==> config.mk <==
export PLATFORM = asap7
export DESIGN_NAME = multicycle_controller
export DESIGN_NICKNAME = d
export VERILOG_FILES = /design/src/rtl/multicycle_controller.sv
export SDC_FILE = /design/constraint.sdc
export NUM_CORES = 1
export LEC_CHECK = 0
export ABC_AREA = 0
export ABC_CLOCK_PERIOD_IN_PS = 651
export BUFFER_PORTS_ARGS = -buffer_cell BUFx4_ASAP7_75t_R
export CORE_MARGIN = 1
export CORE_UTILIZATION = 50
export CORNER = WC
export DETAILED_ROUTE_END_ITERATION = 12
export PLACE_DENSITY = 0.83
export SYNTH_ARGS = -nofsm -noshare
export SYNTH_HDL_FRONTEND = slang
export SYNTH_SLANG_ARGS = --single-unit
==> constraint.sdc <==
# times in ps, capacitances in fF
create_clock -name clk_i -period 651 [get_ports clk_i]
set_input_delay 32.55 -clock clk_i [delete_from_list [all_inputs] [get_ports clk_i]]
set_output_delay 32.55 -clock clk_i [all_outputs]
set_load 1 [all_outputs]
==> src/rtl/multicycle_controller.sv <==
// Moore sequencing FSM for the multi-cycle RV32I datapath: fetch/decode/execute/memory/writeback
// with ready-stretched memory states and a trap on illegal opcodes or bus timeout.
module multicycle_controller #(
  parameter int unsigned TIMEOUT = 16,
  parameter int unsigned CNT_W   = 8
) (
  input  logic       clk_i,
  input  logic       rst_ni,
  input  logic [6:0] opcode_i,
  input  logic       zero_i,
  input  logic       mem_ready_i,
  output logic       mem_req_o,
  output logic       adr_src_o,
  output logic       mem_write_o,
  output logic       ir_write_o,
  output logic       pc_write_o,
  output logic       reg_write_o,
  output logic [1:0] result_src_o,
  output logic [1:0] alu_src_a_o,
  output logic [1:0] alu_src_b_o,
  output logic [1:0] alu_op_o,
  output logic [1:0] imm_src_o,
  output logic       instr_done_o,
  output logic       trap_o,
  output logic       bus_timeout_o
);

  typedef enum logic [3:0] {
    StIdle, StFetch, StDecode, StMemAdr, StMemRead, StMemWb, StMemWrite,
    StExecR, StExecI, StAluWb, StBeq, StJal, StTrap
  } state_e;

  localparam logic [6:0] OpLoad  = 7'b0000011;
  localparam logic [6:0] OpStore = 7'b0100011;
  localparam logic [6:0] OpR     = 7'b0110011;
  localparam logic [6:0] OpI     = 7'b0010011;
  localparam logic [6:0] OpBeq   = 7'b1100011;
  localparam logic [6:0] OpJal   = 7'b1101111;
  localparam logic [CNT_W-1:0] TimeoutCnt = CNT_W'(TIMEOUT);

  state_e           state_q, state_d;
  logic [CNT_W-1:0] cnt_q, cnt_d;
  logic             bus_timeout_q, bus_timeout_d;
  logic             stall, timeout_hit;

  assign stall       = (state_q inside {StFetch, StMemRead, StMemWrite}) && !mem_ready_i;
  assign timeout_hit = stall && (TIMEOUT != 0) && (cnt_q == TimeoutCnt);

  always_ff @(posedge clk_i or negedge rst_ni) begin
    if (!rst_ni) begin
      state_q       <= StIdle;
      cnt_q         <= '0;
      bus_timeout_q <= 1'b0;
    end else begin
      state_q       <= state_d;
      cnt_q         <= cnt_d;
      bus_timeout_q <= bus_timeout_d;
    end
  end

  always_comb begin
    state_d       = state_q;
    bus_timeout_d = bus_timeout_q;
    case (state_q)
      StIdle:     state_d = StFetch;
      StFetch:    if (mem_ready_i) state_d = StDecode;
      StDecode: begin
        case (opcode_i)
          OpLoad, OpStore: state_d = StMemAdr;
          OpR:             state_d = StExecR;
          OpI:             state_d = StExecI;
          OpBeq:           state_d = StBeq;
          OpJal:           state_d = StJal;
          default:         state_d = StTrap;
        endcase
      end
      // Loads and stores differ only in opcode bit 5.
      StMemAdr:   state_d = opcode_i[5] ? StMemWrite : StMemRead;
      StMemRead:  if (mem_ready_i) state_d = StMemWb;
      StMemWb:    state_d = StFetch;
      StMemWrite: if (mem_ready_i) state_d = StFetch;
      StExecR:    state_d = StAluWb;
      StExecI:    state_d = StAluWb;
      StAluWb:    state_d = StFetch;
      StBeq:      state_d = StFetch;
      StJal:      state_d = StAluWb;
      StTrap:     state_d = StTrap;
      default:    state_d = StTrap;
    endcase
    if (timeout_hit) begin
      state_d       = StTrap;
      bus_timeout_d = 1'b1;
    end
    cnt_d = (state_d != state_q) ? '0 : (stall ? cnt_q + 1'b1 : cnt_q);
  end

  always_comb begin
    mem_req_o     = 1'b0;
    adr_src_o     = 1'b0;
    mem_write_o   = 1'b0;
    ir_write_o    = 1'b0;
    pc_write_o    = 1'b0;
    reg_write_o   = 1'b0;
    result_src_o  = 2'b00;
    alu_src_a_o   = 2'b00;
    alu_src_b_o   = 2'b00;
    alu_op_o      = 2'b00;
    imm_src_o     = 2'b00;
    instr_done_o  = 1'b0;
    trap_o        = 1'b0;
    bus_timeout_o = bus_timeout_q;
    case (state_q)
      StFetch: begin
        mem_req_o    = 1'b1;
        alu_src_b_o  = 2'b10;
        result_src_o = 2'b10;
        ir_write_o   = mem_ready_i;
        pc_write_o   = mem_ready_i;
      end
      StDecode: begin
        alu_src_a_o = 2'b01;
        alu_src_b_o = 2'b01;
        imm_src_o   = 2'b10;
      end
      StMemAdr: begin
        alu_src_a_o = 2'b10;
        alu_src_b_o = 2'b01;
        imm_src_o   = opcode_i[5] ? 2'b01 : 2'b00;
      end
      StMemRead: begin
        mem_req_o = 1'b1;
        adr_src_o = 1'b1;
      end
      StMemWb: begin
        result_src_o = 2'b01;
        reg_write_o  = 1'b1;
        instr_done_o = 1'b1;
      end
      StMemWrite: begin
        mem_req_o    = 1'b1;
        mem_write_o  = 1'b1;
        adr_src_o    = 1'b1;
        instr_done_o = mem_ready_i;
      end
      StExecR: begin
        alu_src_a_o = 2'b10;
        alu_op_o    = 2'b10;
      end
      StExecI: begin
        alu_src_a_o = 2'b10;
        alu_src_b_o = 2'b01;
        alu_op_o    = 2'b10;
      end
      StAluWb: begin
        reg_write_o  = 1'b1;
        instr_done_o = 1'b1;
      end
      StBeq: begin
        alu_src_a_o  = 2'b10;
        alu_op_o     = 2'b01;
        pc_write_o   = zero_i;
        instr_done_o = 1'b1;
      end
      StJal: begin
        alu_src_a_o = 2'b01;
        alu_src_b_o = 2'b10;
        imm_src_o   = 2'b11;
        pc_write_o  = 1'b1;
      end
      StTrap:  trap_o = 1'b1;
      default: ;
    endcase
  end

endmodule

# ---- Word-level counts from Yosys, hierarchy flattened
# Index checks and enable logic that the tools add are counted.
dict set report word_totals {
  out_inout_bits 19
  word_cells 65
  regBits 13
}
dict set report classes {
  n_mux 23
  n_addsub 1
  reduce_logical 18
  eq_ne 20
}
# cell count
set op_table {}
lappend op_table {{one-hot mux 4 bit (7 select lines)} 1}
lappend op_table {{== test 4 bit, second input constant} 5}
lappend op_table {{one-hot mux 4 bit (5 select lines)} 1}
lappend op_table {{== test 4 x 3 -> 1 bit, second input constant} 4}
lappend op_table {{2-to-1 mux 4 bit} 4}
lappend op_table {{2-to-1 mux 8 bit} 2}
lappend op_table {{one-hot mux 2 bit (2 select lines)} 4}
lappend op_table {{== test 7 x 6 -> 1 bit, second input constant} 2}
lappend op_table {{== test 7 bit, second input constant} 2}
lappend op_table {{OR reduction 2 bit} 6}
lappend op_table {{OR reduction 3 bit} 4}
lappend op_table {{adder 8 x 1 -> 8 bit, second input constant} 1}
lappend op_table {{== test 4 x 2 -> 1 bit, second input constant} 2}
lappend op_table {{== test 8 x 5 -> 1 bit, second input constant} 1}
lappend op_table {{OR reduction 4 bit} 2}
lappend op_table {{== test 7 x 2 -> 1 bit, second input constant} 1}
lappend op_table {{== test 7 x 5 -> 1 bit, second input constant} 1}
lappend op_table {{2-to-1 mux 1 bit} 7}
lappend op_table {{one-hot mux 2 bit (3 select lines)} 1}
lappend op_table {{== test 4 x 1 -> 1 bit, second input constant} 1}
lappend op_table {{logical NOT 4 bit} 1}
lappend op_table {{inequality test 4 bit} 1}
lappend op_table {{one-hot mux 1 bit (3 select lines)} 1}
lappend op_table {{nonzero test 3 bit} 1}
lappend op_table {{other kinds (5)} 6}

# ---- Depth between registers and ports, before layout
# Gate-level depths: netlist of run 1.
dict set report depth {
  word_depth 7
  ltp_mapped 9
  mapped_depth_nobuf 7
}

# ---- Worst setup path after synthesis of run 1
# OpenSTA, ideal clock, no wires.
dict set report synth_path {
  path_type {reg2reg}
  from {register state_q[3]}
  to {register cnt_q[6]}
  required_time_ps 614.6
  arrival_time_ps 486.5
  period_less_slack_ps 522.9
  slack_ps 128.1
  path_stages_with_launch 9
  n_path_buf 1
  setup_ps 36.4
  path_cell_list {DFFASRHQNx1 INVx3 AND2x4 AND3x1 BUFx6f OR4x1 OR4x1 XOR2x2 AND4x1}
}
dict set report synth_via {
  elab_chain_len 7
}
# item line
set synth_lines {}
lappend synth_lines {{start, declared} 41} ;# state_e state_q, state_d;
lappend synth_lines {{start signal, assigned} 51} ;# state_q <= StIdle;
lappend synth_lines {{start signal, assigned} 55} ;# state_q <= state_d;
lappend synth_lines {{parallel branches: the longest is 7 deep, another holds 2-to-1 mux 8 bit} n/a}
lappend synth_lines {{end signal, assigned} 56} ;# cnt_q <= cnt_d;
lappend synth_lines {{end, declared} 42} ;# logic [CNT_W-1:0] cnt_q, cnt_d;
# Several ways; the timed one is not identified.
# A chain may end at the register's enable or synchronous reset.

# ---- Final worst setup path of run 1
dict set report layout_path {
  from {register state_q[2]}
  to {register cnt_q[6]}
}
# Same word-level chain as after synthesis.

==> results of run 1 <==
## routing by layer
| layer | track usage (%) | up-vias | wire (um) |
|---|---|---|---|
| M6 | 0 | 0 | 0 |
| M4 | 2.60 | 19 | 39 |
| M7 | 0 | - | 0 |
| M3 | 15.7 | 98 | 173 |
| M5 | 1.63 | 0 | 14 |
| M1 | - | 565 | - |
| M2 | 16.3 | 772 | 123 |
## kinds of logic after synthesis
family / after synthesis / synth area share [%]
DFF: 13 / 27.9
xor gates and xnor gates: 8 / 7.43
buffers and inverters: 27 / 10.1
and+or+nand+nor: 63 / 35.6
AOI/OAI and AO/OA: 30 / 18.8
other: 1 / 0.248
## worst min path at each step
stage,end,slack (ps),startpoint,cells past startpoint
finish,cnt_q[4]$_DFFE_PN0P_,26,rst_ni,3
global route,cnt_q[7]$_DFFE_PN0P_,24,rst_ni,3
CTS,cnt_q[7]$_DFFE_PN0P_,25,rst_ni,3
detailed placement,cnt_q[7]$_DFFE_PN0P_,43,rst_ni,1
global placement,cnt_q[6]$_DFFE_PN0P_,42,rst_ni,1
floorplan,bus_timeout_o$_DFFE_PN0P_,4,rst_ni,0
## repair_timing
| item | 4_1_cts | 5_1_grt |
|---|---|---|
| setup buffers | 0 | 0 |
| hold endpoints to repair | 13 | 0 |
| endpoints found under the setup margin | 0 | 0 |
| hold buffers | 2 | 0 |
## tightest hold or removal path, delay by kind of cell
kind | cells | cell delay [ps]
buf+inv | 3 | 103
## placed cells by master (no fill, tap or decap), drive strengths merged
| cell | Yosys | layout |
|---|---|---|
| AND2 | 13 | 13 |
| AND3 | 10 | 10 |
| AND4 | 8 | 8 |
| AND5 | 5 | 5 |
| AO21 | 7 | 7 |
| AO211 | 1 | 1 |
| AO22 | 1 | 1 |
| AO32 | 1 | 1 |
| AOI22 | 1 | 1 |
| BUF | 10 | 38 |
| DFFASRHQN | 13 | 13 |
| INV | 17 | 17 |
| NAND2 | 10 | 10 |
| NAND3 | 1 | 1 |
| NOR2 | 2 | 2 |
| NOR3 | 1 | 1 |
| OA21 | 9 | 9 |
| OA211 | 8 | 8 |
| OAI21 | 2 | 2 |
| OR2 | 2 | 2 |
| OR3 | 6 | 6 |
| OR4 | 3 | 3 |
| OR5 | 2 | 2 |
| TIEHI | 1 | 13 |
| XNOR2 | 5 | 5 |
| XOR2 | 3 | 3 |
## through the flow
step	util, %	hold WS [ps]	total power, mW	std cells
2_1_floorplan	-	4.30	0.0130	154
3_3_place_gp	64.7	42.4	0.0151	218
3_5_place_dp	64.7	42.9	0.0151	218
4_1_cts	66.1	25.4	0.0256	224
5_1_grt	66.1	24.1	0.0265	224
6_report	66.1	25.5	0.0255	224
## power breakdown
group	switching (mW)	internal, mW	total, mW	leakage (nW)
combinational	0.00171	0.00164	0.00365	302
sequential	0	0.0113	0.0113	27.2
clock	0.00574	0.00484	0.0106	3.77
## flip-flops by register name, summed over array words and instances, names as in the netlist
register	count
bus_timeout_o	1
cnt_q	8
state_q	4
## area by class of cell
cell class	instances	share of cell area, %
Sequential cell	13	22.4
Inverter	17	3.57
Clock buffer	4	1.32
Multi-Input combinational cell	101	49.5
Timing Repair Buffer	34	15.1
Tap cell	42	5.56
Tie cell	13	2.58
==> impl_metrics.yaml, run 1 <==
route:
  ant_nets: 0
  routed_wl_um: 350
  drc: 0
  vias: 1454
  viasPerCell: 6.49
  drt-pass1-iter-count: 2
  drt-wirelength-per-cell_um: 1.56
  first_iter_violations: 34
synth:
  ys_types: 34
  synthFlopType: "DFFASRHQNx1"
  synthesis.instances: 142
  synth_top_area_cell: "DFFASRHQNx1"
  post-synth-top-count-cell: "INVx1"
  syn_area_per_cell_um2: 0.124
  async_flop_share_pct: 100
  synth_common_cells: "INVx1 (15), DFFASRHQNx1 (13), AND2x2 (12), AND3x1 (10)"
  syn_area_um2: 17.7
  synth_top_area_share_pct: 27.9
  yosys_warnings: 1
  synth_seq_cells: 13
  synthTopCellsByArea: "DFFASRHQNx1 (28%), AND2x2 (5.9%), OA211x2 (5.3%)"
  ys_seq_area_share_pct: 27.9
place:
  place.gp.congestion: 0.522
  dp_hpwl_um: 280
  portBuffers: 29
  placed_cell_area_um2: 21.6
  pre_cts_slack_ps: 108
setup_path:
  startpoint_type: "register"
  crit_start: "state_q[2]$_DFF_PN0_"
  reg2reg_slack_ps: 98
  critPathSlowestCell: "DFFASRHQNx1"
  rr_worst_depth: 6
  critPathKind: "reg -> reg"
  r2r_end: "cnt_q[6]$_DFFE_PN0P_"
  critPathCapture: "cnt_q[6]$_DFFE_PN0P_"
  reg2reg_from: "state_q[2]$_DFF_PN0_"
  crit_path_end_kind: "register"
  cp.depth: 6
  cp_max_fo: 10
  worstPathArrival_ps: 584
  worstPathBufferInverterCount: 1
  cp_common_cell: "OR4x1"
  crit_family: "simple AND/OR/NAND/NOR gates"
  path_cells: "INVx2 > AND3x1 > OR4x1 > OR4x1 > XOR2x2 > AND4x1"
  critPathMaxStageDelay_ps: 139
  required_ps: 682
floorplan:
  dieHeight_um: 7.94
  rows: 21
  initial_core_util_pct: 52.9
  io_pins: 30
  core_area_um2: 33.4
  die_area_um2: 63.1
  die_w_um: 7.94
timing:
  setup_ws_ps: 98.2
  period_needed_ps: 553
  max_slew_margin_pct: 57.4
  final-hold-violation-count: 0
  worst_slew_pin_slew_ps: 136
  final-setup-viol-count: 0
  setup-tns-final_ps: 0
  fin_skew_ps: 4.67
  timing.fmax_mhz: 1810
  finalMaxSlewViolations: 0
  fin_crit_sh_pct: 84.9
  rsz0062_at_grt: "no"
clock_tree:
  clkTransAtPathRegs_ps: 36
  htreeDepth: 1
  cts_tree: "done"
  clk_path_buf_depth: 2
  post_cts_resized: 0
  worstSkewPairLatency_ps: 61
  numCtsBuffers: 3
  clock_sinks: 13
  root_buffer: "BUFx2"
pwr:
  power_density_nw_per_um2: 1160
  p_leak_nw: 333
  irDropWorstVdd_mv: 1.05
final_layout:
  fin_nets: 194
  regArea_um2: 4.93
  area_delta_synth_final_pct: 24.8
  multi_input_area_um2: 10.9
  antennaDiodeCount: 0
  n_fill_cell: 198
  postLayoutCellArea_um2: 22.0
  final_layout_size_suffix_gt1_share_pct: 45.1
run_status:
  status: "finished clean"
hold_path:
  hold_class: "in -> async"
global_route:
  grt_pass1_wl_um: 605
  grt_overflow: 0
  grt_pass1_vias: 1418
  grt_max_degree: 15
  gr-usage-all-layers_pct: 7.45
run:
  cap_viol_max_count: 0
Power figures use the tool's default switching activity.
==> run 2: changes to the inputs <==
--- a/config.mk
+++ b/config.mk
@@ -6,13 +6,13 @@
 export NUM_CORES = 1
 export LEC_CHECK = 0
 export ABC_AREA = 0
-export ABC_CLOCK_PERIOD_IN_PS = 651
+export ABC_CLOCK_PERIOD_IN_PS = 448
 export BUFFER_PORTS_ARGS = -buffer_cell BUFx4_ASAP7_75t_R
 export CORE_MARGIN = 1
 export CORE_UTILIZATION = 50
 export CORNER = WC
 export DETAILED_ROUTE_END_ITERATION = 12
-export PLACE_DENSITY = 0.83
+export PLACE_DENSITY = 0.86
 export SYNTH_ARGS = -nofsm -noshare
 export SYNTH_HDL_FRONTEND = slang
 export SYNTH_SLANG_ARGS = --single-unit
==> constraint.sdc (replaced) <==
# times in ps, capacitances in fF
create_clock -name clk_i -period 448 [get_ports clk_i]
set_input_delay 22.4 -clock clk_i [delete_from_list [all_inputs] [get_ports clk_i]]
set_output_delay 22.4 -clock clk_i [all_outputs]
set_load 1 [all_outputs]
==> run 2 against run 1 <==
Effect of this change: maximum frequency increased by 15%; critical path depth is 1 higher; first-iteration DRC count increased by 8.8%; combinational power is 46% higher; sequential share of layout area fell by 2.6 points; power is 47% higher; sequential power rose by 45%; clock-buffer cell count is the same; sequential cell count did not move; utilization up 8.7 points; the flow now finishes with violations (negative setup slack).
==> impl_metrics.yaml, run 2 (same netlist as run 1, synthesis figures left out) <==
run_status:
  status: "finished with violations"
  failed_checks: "negative setup slack"
final_layout:
  final_layout_size_suffix_gt1_share_pct: 54.8
  fin_nets: 231
  largest_register_ffs: 8
  area_delta_synth_final_pct: 41.2
  final_cell_mix: "BUFx2 (41), BUFx4 (29), INVx1 (15)"
  regMostFlops: "cnt_q"
  antennaDiodeCount: 0
  postLayoutCellArea_um2: 24.9
  final_common_cell: "BUFx2"
timing:
  setup_ws_ps: -33.0
  fin_skew_ps: 4.42
  worst_slew_pin_slew_ps: 86.6
  setup-tns-final_ps: -205
  rsz0062_at_grt: "yes"
  fin_crit_sh_pct: 107
  period_needed_ps: 481
  finalMaxSlewViolations: 0
  final-hold-violation-count: 0
  final-setup-viol-count: 8
  timing.fmax_mhz: 2080
  max_slew_margin_pct: 72.9
pwr:
  power_density_nw_per_um2: 1500
  irDropWorstVdd_mv: 1.56
  p_leak_nw: 407
  p_total_uw: 37.5
floorplan:
  dieHeight_um: 7.94
  core_area_um2: 33.4
  rows: 21
  initial_core_util_pct: 52.9
  die_area_um2: 63.1
  io_pins: 30
  die_w_um: 7.94
clock_tree:
  cts_tree: "done"
  clock_sinks: 13
  clkTransAtPathRegs_ps: 36
  numCtsBuffers: 3
  worstSkewPairLatency_ps: 63
  root_buffer: "BUFx2"
  clk_path_buf_depth: 2
  htreeDepth: 1
setup_path:
  critPathKind: "reg -> reg"
  rr_worst_depth: 7
  startpoint_type: "register"
  cp_max_fo: 8
  worstPathArrival_ps: 515
  required_ps: 482
  crit_path_end_kind: "register"
route:
  wl_m4_um: 51
  top_layer: "M5"
  vias: 1647
  drt-pass1-iter-count: 2
  viasPerCell: 6.31
  drt-wirelength-per-cell_um: 1.64
  wl_m3_um: 229
  routed_wl_um: 427
  ant_nets: 0
  wl_m2_um: 127
  first_iter_violations: 37
  drc: 0
global_route:
  grt_overflow: 0
  grt_pass1_wl_um: 687
  gr-usage-all-layers_pct: 8.57
  grt_pass1_vias: 1567
  grt_max_degree: 14
run:
  cap_viol_max_count: 0
hold_path:
  hold_class: "in -> async"
place:
  place.gp.congestion: 0.530
  placed_cell_area_um2: 23.8
  dp_hpwl_um: 335
  portBuffers: 29
[run 2: cell type report]
type,instances,area (um2)
clock buffer,4,0.292
fill,173,8.43
inverter,17,0.787
multi-input combinational,101,11.0
sequential,13,4.93
tap,42,1.22
tie,13,0.569
timing repair buffer,71,6.15
[run 2: metal layers]
metal | up-vias | global-route usage, %
M7 | - | 0
M6 | 0 | 0
M5 | 0 | 1.84
M4 | 25 | 1.98
M3 | 145 | 19.8
M2 | 838 | 17.6
M1 | 639 | -
[run 2: repair_timing]
| action | CTS | global route |
|---|---|---|
| hold buffers | 2 | 0 |
| hold endpoints to repair | 13 | 0 |
| setup buffers | 4 | 3 |
| pin swaps | 4 | 8 |
| setup endpoints to repair | 8 | 9 |
| resized for setup | 2 | 2 |
[run 2: where the power goes]
part | internal (mW) | switching, mW
Combinational | 0.00239 | 0.00256
Clock | 0.00704 | 0.00877
Sequential | 0.0164 | 0
Total | 0.0258 | 0.0113
[run 2: per-stage QoR]
stage                     utilization [%]  hold slack, ps  worst slack [ps]  instances
final                                74.7            12.3             -33.0        261
after global routing                 74.7            11.4             -48.4        261
after CTS                            73.8            14.4             -23.3        258
after detailed placement             71.4            32.7             -24.0        248
after global placement               71.4            32.1             -14.0        248
after floorplan                         -           -5.85             -65.6        154
[run 2: path summary, 6_finish.rpt]
check / end / slack (ps) / from
max: cnt_q[1]$_DFFE_PN0P_ / -33 / state_q[2]$_DFF_PN0_
min: cnt_q[6]$_DFFE_PN0P_ / 12 / rst_ni
max reg2reg: cnt_q[1]$_DFFE_PN0P_ / -33 / state_q[2]$_DFF_PN0_
min reg2reg: bus_timeout_o$_DFFE_PN0P_ / 81 / bus_timeout_o$_DFFE_PN0P_
max in group asynchronous: cnt_q[3]$_DFFE_PN0P_ / 407 / rst_ni
min in group clk_i: state_q[0]$_DFF_PN0_ / 67 / mem_ready_i
[run 2: worst max-delay path: stages (launching register included)]
cell and delay (ps):
DFFASRHQNx1 119, NAND2x1 40, OR3x1 45, AO211x2 54, OA211x2 47, XNOR2x1 33, OA21x2 50, AND5x1 62
==> run 3: changes to the inputs <==
--- a/config.mk
+++ b/config.mk
@@ -6,12 +6,12 @@
 export NUM_CORES = 1
 export LEC_CHECK = 0
 export ABC_AREA = 0
-export ABC_CLOCK_PERIOD_IN_PS = 448
 export BUFFER_PORTS_ARGS = -buffer_cell BUFx4_ASAP7_75t_R
 export CORE_MARGIN = 1
 export CORE_UTILIZATION = 50
 export CORNER = WC
 export DETAILED_ROUTE_END_ITERATION = 12
+export MAX_ROUTING_LAYER = M5
 export PLACE_DENSITY = 0.86
 export SYNTH_ARGS = -nofsm -noshare
 export SYNTH_HDL_FRONTEND = slang
==> run 3 against run 2 <==
Effect of this change: the run still ends with negative setup slack unresolved; global-route usage grew 2.2 points; clock skew increased by 0.53 ps; utilization fell by 1.4 points; highest routed layer unchanged.
==> impl_metrics.yaml, run 3 (same netlist as run 1, synthesis figures left out) <==
run_status:
  status: "finished with violations"
  failed_checks: "negative setup slack"
final_layout:
  antennaDiodeCount: 0
  final_common_cell: "BUFx2"
  n_fill_cell: 175
  fin_cells: 255
  area_delta_synth_final_pct: 38.5
  postLayoutCellArea_um2: 24.5
  fin_nets: 225
  largest_register_ffs: 8
  final_cell_mix: "BUFx2 (36), BUFx4 (29), INVx1 (15)"
  final_layout_size_suffix_gt1_share_pct: 53.1
  regMostFlops: "cnt_q"
timing:
  rsz0062_at_grt: "yes"
  final-hold-violation-count: 0
  final-setup-viol-count: 8
  period_needed_ps: 483
  fin_skew_ps: 4.95
  fin_crit_sh_pct: 108
  setup-tns-final_ps: -224
  timing.fmax_mhz: 2070
  finalMaxSlewViolations: 0
  worst_slew_pin_slew_ps: 91.7
  setup_ws_ps: -35.5
  max_slew_margin_pct: 71.3
clock_tree:
  clkTransAtPathRegs_ps: 42
  numCtsBuffers: 3
  clock_sinks: 13
  clk_path_buf_depth: 2
  cts_tree: "done"
  worstSkewPairLatency_ps: 64
  htreeDepth: 1
  root_buffer: "BUFx2"
place:
  place.gp.congestion: 0.571
  dp_hpwl_um: 323
  placed_cells: 248
  placed_cell_area_um2: 23.8
  portBuffers: 29
setup_path:
  reg2reg_from: "state_q[2]$_DFF_PN0_"
  cp_max_fo: 8
  worstPathArrival_ps: 519
  reg2reg_slack_ps: -35
  crit_path_end_kind: "register"
  required_ps: 483
  critPathKind: "reg -> reg"
  r2r_end: "cnt_q[2]$_DFFE_PN0P_"
  rr_worst_depth: 7
  startpoint_type: "register"
floorplan:
  core_area_um2: 33.4
  rows: 21
  dieHeight_um: 7.94
  io_pins: 30
  die_w_um: 7.94
  die_area_um2: 63.1
  initial_core_util_pct: 52.9
hold_path:
  hold_class: "in -> async"
global_route:
  gr-usage-all-layers_pct: 10.8
  grt_overflow: 0
  grt_pass1_vias: 1575
  grt_max_degree: 14
  grt_pass1_wl_um: 662
pwr:
  p_leak_nw: 392
  p_switching_uw: 12.4
  internal_power_uw: 31.4
  power_density_nw_per_um2: 1800
  p_total_uw: 44.1
  switching_share_pct: 28.0
  irDropWorstVdd_mv: 1.24
  comb_power_share_pct: 12.0
  seq_power_share_pct: 37.0
  power_frac_clock_pct: 51.0
route:
  drt-wirelength-per-cell_um: 1.57
  routed_wl_um: 400
  drt-pass1-iter-count: 2
  vias: 1643
  wl_m2_um: 120
  first_iter_violations: 53
  drc: 0
  viasPerCell: 6.44
  wl_m3_um: 207
  wl_m4_um: 48
  ant_nets: 0
run:
  cap_viol_max_count: 0
## run 3: cell count changes in the layout (fill, tap and decap cells not counted)
| cell | change |
|---|---|
| AND2x4 | -1 |
| BUFx3 | -1 |
| BUFx6f | -1 |
| AND2x2 | +1 |
| AO21x2 | -1 |
| AO21x1 | +1 |
| BUFx2 | -5 |
| BUFx10 | +1 |
## run 3: layout make-up
class	count	area (um2)	area share, %
Timing Repair Buffer	65	5.63	23.0
Sequential cell	13	4.93	20.1
Multi-Input combinational cell	101	10.9	44.6
Inverter	17	0.787	3.22
Clock buffer	4	0.423	1.73
Tie cell	13	0.569	2.32
Tap cell	42	1.22	5.00
## run 3: metal layers
metal / up-vias / share of wire [%] / GRT usage (%)
M6: 0 / 0 / -
M3: 125 / 52 / 18.5
M4: 30 / 12 / 1.71
M5: 0 / 6.0 / 2.97
M2: 862 / 30 / 16.7
M1: 626 / - / -
M7: - / 0 / -
## run 3: power by group through the flow
stage               Sequential, mW  Combinational, mW  Clock [mW]
floorplan                   0.0169            0.00186           0
global placement            0.0169            0.00487           0
detailed placement          0.0169            0.00500           0
CTS                         0.0163            0.00522      0.0222
global route                0.0163            0.00549      0.0230
finish                      0.0163            0.00530      0.0225
## run 3: worst max path at each step
| stage | start | endpoint | slack (ps) | cells after the start |
|---|---|---|---|---|
| 5_1_grt | state_q[0]$_DFF_PN0_ | cnt_q[2]$_DFFE_PN0P_ | -38 | 8 |
| 2_1_floorplan | state_q[3]$_DFF_PN0_ | cnt_q[6]$_DFFE_PN0P_ | -66 | 8 |
| 4_1_cts | state_q[0]$_DFF_PN0_ | cnt_q[2]$_DFFE_PN0P_ | -26 | 7 |
| 6_report | state_q[2]$_DFF_PN0_ | cnt_q[2]$_DFFE_PN0P_ | -35 | 7 |
| 3_3_place_gp | state_q[0]$_DFF_PN0_ | cnt_q[2]$_DFFE_PN0P_ | -14 | 7 |
| 3_5_place_dp | state_q[0]$_DFF_PN0_ | cnt_q[2]$_DFFE_PN0P_ | -22 | 7 |
## run 3: repair_timing
action	CTS	global route
resized for setup	0	0
endpoints found under the hold margin	13	0
setup buffers	1	0
pin swaps	2	1
setup endpoints to repair	8	8
hold buffers	2	0
## run 3: through the flow
stage | utilization [%] | setup WS, ps | hold slack [ps]
final | 73.4 | -35.5 | 11.2
after global routing | 73.4 | -38.5 | 12.5
after CTS | 73.4 | -26.0 | 11.2
after floorplan | - | -65.6 | -5.85
after global placement | 71.4 | -14.5 | 32.1
after detailed placement | 71.4 | -22.4 | 32.9
## run 3: worst max-delay path: stages, from the launching register on
cell,delay (ps)
DFFASRHQNx1,116
NAND2x1,39
OR3x1,47
AO211x2,53
AND2x2,44
OA211x2,43
OA21x2,48
AND5x1,63
